**src/rtl/uart_pkg.sv**
```systemverilog
// Shared types and constants for the UART transmit path.
// Feature macro: UART_TX_FIFO_ALMOST_FULL_EN (enables almost_full compare).
package uart_pkg;

  localparam int UART_DATA_W = 8;

  typedef enum logic [1:0] {
    TXF_IDLE,
    TXF_LOAD,
    TXF_BUSY
  } txf_state_t;

  function automatic logic is_pow2(input int v);
    return (v > 0) && ((v & (v - 1)) == 0);
  endfunction

endpackage

```
**src/rtl/uart_sync_fifo.sv**
```systemverilog
// Byte FIFO for the TX path: storage, pointers, occupancy and status flags.
// Feature macro: UART_TX_FIFO_ALMOST_FULL_EN drives almost_full from count.
module uart_sync_fifo
  import uart_pkg::*;
#(
  parameter int DATA_W    = UART_DATA_W,
  parameter int DEPTH     = 16,
  parameter int AF_THRESH = 12,
  localparam int AW       = $clog2(DEPTH),
  localparam int CW       = $clog2(DEPTH + 1)
) (
  input  logic              clk,
  input  logic              rst,
  input  logic              wr_en,
  input  logic [DATA_W-1:0] wr_data,
  input  logic              pop,
  output logic [DATA_W-1:0] rd_data,
  output logic              full,
  output logic              empty,
  output logic [CW-1:0]     count,
  output logic              overflow,
  output logic              almost_full
);

  if (!is_pow2(DEPTH) || DEPTH < 2) begin : g_bad_depth
    $error("uart_sync_fifo: DEPTH must be a power of two >= 2");
  end
  if (AF_THRESH < 1 || AF_THRESH > DEPTH) begin : g_bad_af
    $error("uart_sync_fifo: AF_THRESH must be in 1..DEPTH");
  end

  logic [DATA_W-1:0] mem [DEPTH];
  logic [AW-1:0]     wr_ptr;
  logic [AW-1:0]     rd_ptr;
  logic [CW-1:0]     cnt;
  logic [CW-1:0]     cnt_nxt;
  logic              push;

  // a pop frees a slot in the same edge, so a full FIFO still accepts
  assign push = wr_en && (!full || pop);

  always_comb begin
    cnt_nxt = cnt;
    unique case ({push, pop})
      2'b10:   cnt_nxt = cnt + 1'b1;
      2'b01:   cnt_nxt = cnt - 1'b1;
      default: cnt_nxt = cnt;
    endcase
  end

  always_ff @(posedge clk) begin
    if (push) begin
      mem[wr_ptr] <= wr_data;
    end
  end

  always_ff @(posedge clk) begin
    if (!rst) begin
      wr_ptr   <= '0;
      rd_ptr   <= '0;
      cnt      <= '0;
      full     <= 1'b0;
      empty    <= 1'b1;
      overflow <= 1'b0;
    end else begin
      if (push) begin
        wr_ptr <= wr_ptr + 1'b1;
      end
      if (pop) begin
        rd_ptr <= rd_ptr + 1'b1;
      end
      if (wr_en && !push) begin
        overflow <= 1'b1;
      end
      cnt   <= cnt_nxt;
      full  <= (cnt_nxt == CW'(DEPTH));
      empty <= (cnt_nxt == '0);
    end
  end

`ifdef UART_TX_FIFO_ALMOST_FULL_EN
  logic af_q;

  always_ff @(posedge clk) begin
    if (!rst) begin
      af_q <= 1'b0;
    end else begin
      af_q <= (cnt_nxt >= CW'(AF_THRESH));
    end
  end

  assign almost_full = af_q;
`else
  assign almost_full = 1'b0;
`endif

  assign rd_data = mem[rd_ptr];
  assign count   = cnt;

endmodule

```
**src/rtl/uart_tx_fifo.sv**
```systemverilog
// TX byte buffer plus load sequencer feeding the UART shift register.
// Feature macro: UART_TX_FIFO_ALMOST_FULL_EN (almost_full flag).
module uart_tx_fifo
  import uart_pkg::*;
#(
  parameter int DATA_W    = UART_DATA_W,
  parameter int DEPTH     = 16,
  parameter int LOAD_HOLD = 16,
  parameter int AF_THRESH = 12,
  localparam int CW       = $clog2(DEPTH + 1),
  localparam int HW       = $clog2(LOAD_HOLD + 1)
) (
  input  logic              clk,
  input  logic              rst,
  input  logic              wr_en,
  input  logic [DATA_W-1:0] wr_data,
  output logic              full,
  output logic              empty,
  output logic [CW-1:0]     count,
  output logic              overflow,
  output logic              almost_full,
  input  logic              tx_done,
  output logic              load,
  output logic [DATA_W-1:0] data_out
);

  if (LOAD_HOLD < 1) begin : g_bad_hold
    $error("uart_tx_fifo: LOAD_HOLD must be >= 1");
  end

  txf_state_t        state;
  logic [HW-1:0]     hold_cnt;
  logic              tx_done_q;
  logic              done_rise;
  logic              pop;
  logic [DATA_W-1:0] rd_data;

  assign pop       = (state == TXF_IDLE) && !empty;
  assign done_rise = tx_done && !tx_done_q;

  uart_sync_fifo #(
    .DATA_W    (DATA_W),
    .DEPTH     (DEPTH),
    .AF_THRESH (AF_THRESH)
  ) u_fifo (
    .clk         (clk),
    .rst         (rst),
    .wr_en       (wr_en),
    .wr_data     (wr_data),
    .pop         (pop),
    .rd_data     (rd_data),
    .full        (full),
    .empty       (empty),
    .count       (count),
    .overflow    (overflow),
    .almost_full (almost_full)
  );

  // done edges outside BUSY are dropped, but the edge register keeps tracking
  always_ff @(posedge clk) begin
    if (!rst) begin
      state     <= TXF_IDLE;
      hold_cnt  <= '0;
      load      <= 1'b0;
      data_out  <= '0;
      tx_done_q <= 1'b0;
    end else begin
      tx_done_q <= tx_done;
      unique case (state)
        TXF_IDLE: begin
          if (pop) begin
            data_out <= rd_data;
            load     <= 1'b1;
            hold_cnt <= '0;
            state    <= TXF_LOAD;
          end
        end
        TXF_LOAD: begin
          hold_cnt <= hold_cnt + 1'b1;
          if (hold_cnt == HW'(LOAD_HOLD - 1)) begin
            load  <= 1'b0;
            state <= TXF_BUSY;
          end
        end
        TXF_BUSY: begin
          if (done_rise) begin
            state <= TXF_IDLE;
          end
        end
        default: begin
          load  <= 1'b0;
          state <= TXF_IDLE;
        end
      endcase
    end
  end

endmodule

```
**config.mk**
```make
export PLATFORM = asap7
export DESIGN_NAME = uart_tx_fifo
export DESIGN_NICKNAME = d
export VERILOG_FILES = /design/src/rtl/uart_pkg.sv /design/src/rtl/uart_sync_fifo.sv /design/src/rtl/uart_tx_fifo.sv
export SDC_FILE = /design/constraint.sdc
export NUM_CORES = 1
export LEC_CHECK = 0
export ABC_CLOCK_PERIOD_IN_PS = 515
export BUFFER_PORTS_ARGS = -buffer_cell BUFx2_ASAP7_75t_R
export CORE_ASPECT_RATIO = 1.2
export CORE_MARGIN = 1
export CORE_UTILIZATION = 50
export CORNER = TC
export CTS_CLUSTER_DIAMETER = 5
export DETAILED_ROUTE_END_ITERATION = 10
export PLACE_DENSITY = 0.81
export SYNTH_ARGS = -nofsm -noshare
export SYNTH_HDL_FRONTEND = slang
export SYNTH_SLANG_ARGS = --single-unit
```
**constraint.sdc**
```tcl
# times in ps, capacitances in fF
create_clock -name clk -period 515 [get_ports clk]
set_input_delay 25.75 -clock clk [delete_from_list [all_inputs] [get_ports clk]]
set_output_delay 25.75 -clock clk [all_outputs]
set_load 5 [all_outputs]
```
# Word level (Yosys, flattened, before mapping)
# Memories as Yosys holds them, arrays and structs flattened. A register that Yosys moved wholly into a read port is not among the register bits.
# Index checks and enable logic that the tools add are counted.
[op_classes] reduce_logical=17 n_mux=12 n_bitwise=1 add_sub_neg=5 n_eq_ne=9
[ops] cell="$pmux W5 S2" count=2
[ops] cell="$add A5 B1 Y5 const B" count=2
[ops] cell="$add A4 B1 Y4 const B" count=2
[ops] cell="$mux W2" count=3
[ops] cell="$pmux W2 S3" count=1
[ops] cell="$reduce_and A3 Y1" count=2
[ops] cell="$eq A5 B4 Y1 const B" count=1
[ops] cell="$eq A5 B5 Y1 const B" count=1
[ops] cell="$logic_not A1 Y1" count=5
[ops] cell="$logic_not A5 Y1" count=1
[ops] cell="$mux W5" count=1
[ops] cell="$sub A5 B1 Y5 const B" count=1
[ops] cell="$eq A2 B1 Y1 const B" count=2
[ops] cell="$eq A2 B2 Y1 const B" count=2
[ops] cell="$logic_and A1 B1 Y1" count=4
[ops] cell="$mux W1" count=4
[ops] cell="$ne A2 B2 Y1 const B" count=2
[ops] cell="$reduce_and A2 Y1" count=2
[ops] cell="$pmux W1 S3" count=1
[ops] cell="$logic_not A2 Y1" count=1
[ops] cell="$ne A2 B1 Y1 const B" count=1
[ops] cell="$reduce_bool A2 Y1" count=1
[ops] cell="$logic_or A1 B1 Y1" count=1
[ops] cell="$not A1 Y1" count=1
[totals] mem_count=1 out_inout_bits=18 regBits=25 wordCells=55 in_bits=12 ramBits=128
[mem_list] memory="u_fifo.mem" words=16 width=8 rd=1 rd_ports_with_merged_regs=1 wr=1 line="uart_sync_fifo.sv:32" text="logic [DATA_W-1:0] mem [DEPTH];"

# Longest topological paths before layout
[logic_depth] word_depth=7 depth_mapped=10 mapped_depth_nobuf=8

# Hierarchy
# From an unflattened synthesis, not the netlist that was laid out.
[hier_totals] hier_cells=900 area_unflattened_um2=113.870
[modules_own_cells] mod="uart_sync_fifo" seq_area_each_um2=43.157 cells_each=808 area_per_inst_um2=101.608 n_inst=1
[modules_own_cells] mod="uart_tx_fifo" seq_area_each_um2=4.957 cells_each=92 area_per_inst_um2=12.262 n_inst=1

# Worst setup path before layout
# No wires, ideal clock.
[synth_path] path_type="register to register" start="reg state[0]" end="reg u_fifo.full" slack_ps=162.8 required_ps=494.7 setup_ps=20.3 period_less_slack_ps=352.2 path_buffers=1 t_arrival_ps=331.9 stages_incl_launch_ff=10 path_cell_list="DFFHQNx1 AND3x1 BUFx3 AND2x4 FAx1 XNOR2x2 OR4x1 OA21x2 AOI21x1 AND3x1"
[synth_via] elab_chain_cells=7 word_cells_on_any_way=8 cone_classes="eq/ne: 3; mux: 1; reduce/logical: 4"
[synth_lines] element="start: declaration" line="uart_tx_fifo.sv:31" text="txf_state_t state;"
[synth_lines] element="start signal: assignment" line="uart_tx_fifo.sv:62" text="state <= TXF_IDLE;"
[synth_lines] element="start signal: assignment" line="uart_tx_fifo.sv:75" text="state <= TXF_LOAD;"
[synth_lines] element="start signal: assignment" line="uart_tx_fifo.sv:82" text="state <= TXF_BUSY;"
[synth_lines] element="$logic_not A2 Y1 *" line="uart_tx_fifo.sv:38" text="assign pop = (state == TXF_IDLE) && !empty;"
[synth_lines] element="$logic_and A1 B1 Y1 *" line="uart_tx_fifo.sv:38"
[synth_lines] element="$logic_or A1 B1 Y1" line="uart_sync_fifo.sv:40" text="assign push = wr_en && (!full || pop);"
[synth_lines] element="$logic_and A1 B1 Y1" line="uart_sync_fifo.sv:40"
[synth_lines] element="$eq A2 B1 Y1 / $eq A2 B2 Y1 (equally long branches)" line="uart_sync_fifo.sv:44" text="unique case ({push, pop})"
[synth_lines] element="$pmux W5 S2 *" line="uart_sync_fifo.sv:44"
[synth_lines] element="$eq A5 B5 Y1 *" line="uart_sync_fifo.sv:76" text="full <= (cnt_nxt == CW'(DEPTH));"
[synth_lines] element="end signal: assignment" line="uart_sync_fifo.sv:76"
[synth_lines] element="end: declaration" line="uart_sync_fifo.sv:18" text="output logic full,"
# Mark *: on every way between the ends. The rest lies on a longest branch, timed or not.
# A chain may end at the register's enable or synchronous reset.

==> flow_summary_export.csv <==
group,metric,value,unit
detailed_routing,wire_per_inst,2.12,µm
detailed_routing,routed_via_density,7.30,
logic_synthesis,synthXorXnorAreaFrac,1.43,%
detailed_routing,drc,0,
floorplan,start_util,50.8,%
global_routing,grtUsageTotal,8.90,%
worst_setup_path,required,593,ps
pwr,power.density,11500,nW/µm²
logic_synthesis,netlist-cell-type-count,38,
logic_synthesis,synth.cell_area,113,µm²
run_status,outcome,"complete, no violations",
pwr,ir_drop,3.43,mV
timing,holdWs,2.79,ps
logic_synthesis,synth-compound-area-share,23.3,%
worst_setup_path,reg2regPathDepth,5,
cells_and_area,area_growth,5.53,%
timing,setup_tns,0,ps
worst_setup_path,critical_path.max_stage_delay,106,ps
logic_synthesis,yosys.area_share.simple,23.1,%
floorplan,core,221,µm²
timing,slew_violations,0,
worst_setup_path,criticalPathCategory,"register to register",
worst_setup_path,cp.arrival,459,ps
cells_and_area,layout_commonest_cell,"DFFHQNx1",
global_routing,grt_pass1_vias,6531,
detailed_routing,dr.max_layer_used,"M5",
timing,final.period_utilization,73.9,%
global_routing,grt_max_degree,81,
timing,slew_headroom,34.7,%
cells_and_area,nNetsFinal,867,
cells_and_area,drive_above_1_share,24.5,%
cts,cts_setup_buffers,0,
placed_design,io_buffer_count,28,
worst_setup_path,startpoint,"u_fifo.rd_ptr[0]$_SDFFE_PN0P_",
floorplan,die-width,15.7,µm
global_routing,grt_overflow,0,
cts,holdBufCountCts,12,
worst_setup_path,worstSetupEndpointType,"register",
logic_synthesis,synth_flop_cell,"DFFHQNx1",
logic_synthesis,yosysSeqAreaShare,41.7,%
detailed_routing,wl_m3,1090,µm
cts,cts_root_buf,"BUFx4",
cts,cts_buffers,17,
timing,setup_viol,0,
timing,fmax,2630,MHz
timing,hold_viol,0,
logic_synthesis,avgSynthCellArea,0.130,µm²
detailed_routing,routed-wl-m4,176,µm
placed_design,dp_hpwl,1380,µm
cells_and_area,layout_common_cells,"DFFHQNx1, AO21x1, NOR2x1",
timing,tightest_slew,209,ps
pwr,p_leak,105,nW
logic_synthesis,ys_ff_latch,161,
logic_synthesis,synth_comb_area_leader,"compound AO/OA/AOI/OAI gates",
logic_synthesis,synth_nets,880,
floorplan,io_pins,30,
worst_setup_path,crit_chain,"BUFx6f -> OA211x2 -> OR3x1 -> AO22x1 -> OA21x2",
cells_and_area,n_antenna_cell,0,
cts,path_clk_slew,20,ps
logic_synthesis,synth-adder-area-share,0.181,%
floorplan,fp.dieH,18.4,µm
cts,cts.sink_count,161,
logic_synthesis,synth-async-reset-ratio,0,%
cts,cts_htree_levels,4,
detailed_routing,dr.pass1.iters,4,
flow_run,cap_violations,0,
detailed_routing,drt_wl_total,2090,µm
timing,period_minus_slack,381,ps
detailed_routing,vias,7205,
worst_setup_path,slowest_stage,"DFFHQNx3",
worst_setup_path,cp_max_fo,80,
worst_setup_path,cp-endpoint,"data_out[4]$_SDFFE_PN0P_",
timing,rsz0062_at_grt,"false",
detailed_routing,drt_iter0_markers,182,
detailed_routing,antenna_left,0,
timing,final.setup_skew,7.62,ps
min_path,hold_class,"input port to register",
detailed_routing,wl_m2,790,µm
cts,cts_tree,"built",
logic_synthesis,yosysWarnings,1,
cts,insertion_delay,87,ps
worst_setup_path,r2r-start,"u_fifo.rd_ptr[0]$_SDFFE_PN0P_",
worst_setup_path,worst_r2r_endpoint,"data_out[4]$_SDFFE_PN0P_",
placed_design,gp_congestion,0.570,
worst_setup_path,critPathLaunchType,"register",
logic_synthesis,synth_cells,867,
cts,cts.path.max_buffers,2,
worst_setup_path,ff2ff_setup_slack,134,ps
floorplan,dieArea,289,µm²
cts,post_cts_resized,0,
global_routing,grt_pass1_wl,3290,µm
floorplan,fp-row-count,60,
cell type report:
class	instances	area (µm²)
Clock buffer	19	4.24
Clock inverter	13	3.37
Fill cell	1060	103
Inverter	76	3.32
Multi-Input combinational cell	554	54.1
Sequential cell	161	47.0
Tap cell	120	3.50
Tie cell	1	0.0437
Timing Repair Buffer	43	3.24
power by group:
part | internal [mW] | switching [mW] | leakage, nW
Sequential | 0.499 | 0.0664 | 35.2
Clock | 0.193 | 0.170 | 8.38
Combinational | 0.217 | 0.219 | 61.7
stage by stage:
stage          std cells  total power, mW  util [%]  setup WS, ps  instance area (µm²)
6_report             987             1.36      53.7           134                  119
5_1_grt              987             1.40      53.7           138                  119
4_1_cts              987             1.36      53.7           154                  119
3_5_place_dp         943             1.01      49.8           160                  110
3_3_place_gp         943             1.01      49.8           164                  110
2_1_floorplan        867            0.970         -           163                  113
cell usage after synthesis, types with 9 or more instances:
cell type | number | area, µm²
DFFHQNx1 | 161 | 46.9
BUFx6f | 26 | 3.79
OA21x2 | 34 | 3.47
NOR2x1 | 126 | 11.0
OR4x1 | 9 | 0.919
BUFx2 | 35 | 2.55
OA211x2 | 43 | 5.02
AOI221x1 | 12 | 2.45
NAND2x1 | 51 | 4.46
OR3x1 | 25 | 2.19
INVx1 | 76 | 3.32
AO21x1 | 145 | 12.7
AND4x1 | 9 | 0.919
AND2x2 | 39 | 3.41
AND3x1 | 20 | 1.75
registers in the layout, indices dropped and copies added (netlist names):
register / cells
u_fifo.mem: 128
data_out: 8
hold_cnt: 5
u_fifo.count: 5
u_fifo.rd_ptr: 4
u_fifo.wr_ptr: 4
state: 2
load: 1
tx_done_q: 1
u_fifo.empty: 1
u_fifo.full: 1
u_fifo.overflow: 1
metal layers:
| layer | up-vias | GRT usage (%) |
|---|---|---|
| M1 | 2860 | - |
| M2 | 3986 | 19.4 |
| M3 | 341 | 19.2 |
| M4 | 18 | 2.52 |
| M5 | 0 | 2.10 |
| M6 | 0 | 0 |
| M7 | - | 0 |
worst min path at each step:
stage,from,endpoint,slack (ps),cells after the start
global placement,tx_done,tx_done_q$_SDFF_PN0_,51,2
finish,wr_data[0],u_fifo.mem[2][0]$_DFFE_PP_,3,3
detailed placement,tx_done,tx_done_q$_SDFF_PN0_,51,2
global route,wr_data[0],u_fifo.mem[2][0]$_DFFE_PP_,0.4,3
CTS,wr_data[2],u_fifo.mem[4][2]$_DFFE_PP_,2,3
floorplan,tx_done,tx_done_q$_SDFF_PN0_,33,1
kinds of logic after synthesis:
logic type	count (synthesis)
adder cells (fa/ha/maj)	1
AND/OR/NAND/NOR	289
AO/OA/AOI/OAI	254
other	1
flip-flops	161
XOR/XNOR	10
buffers and inverters	151
critical path, delay by kind of cell, from the launching register on:
kind	cells	cell delay, ps
buffers and inverters	1	48
AOI/OAI and AO/OA	3	124
DFF	1	106
and+or+nand+nor	1	35
Note: power is estimated with default switching activity, not from simulation.
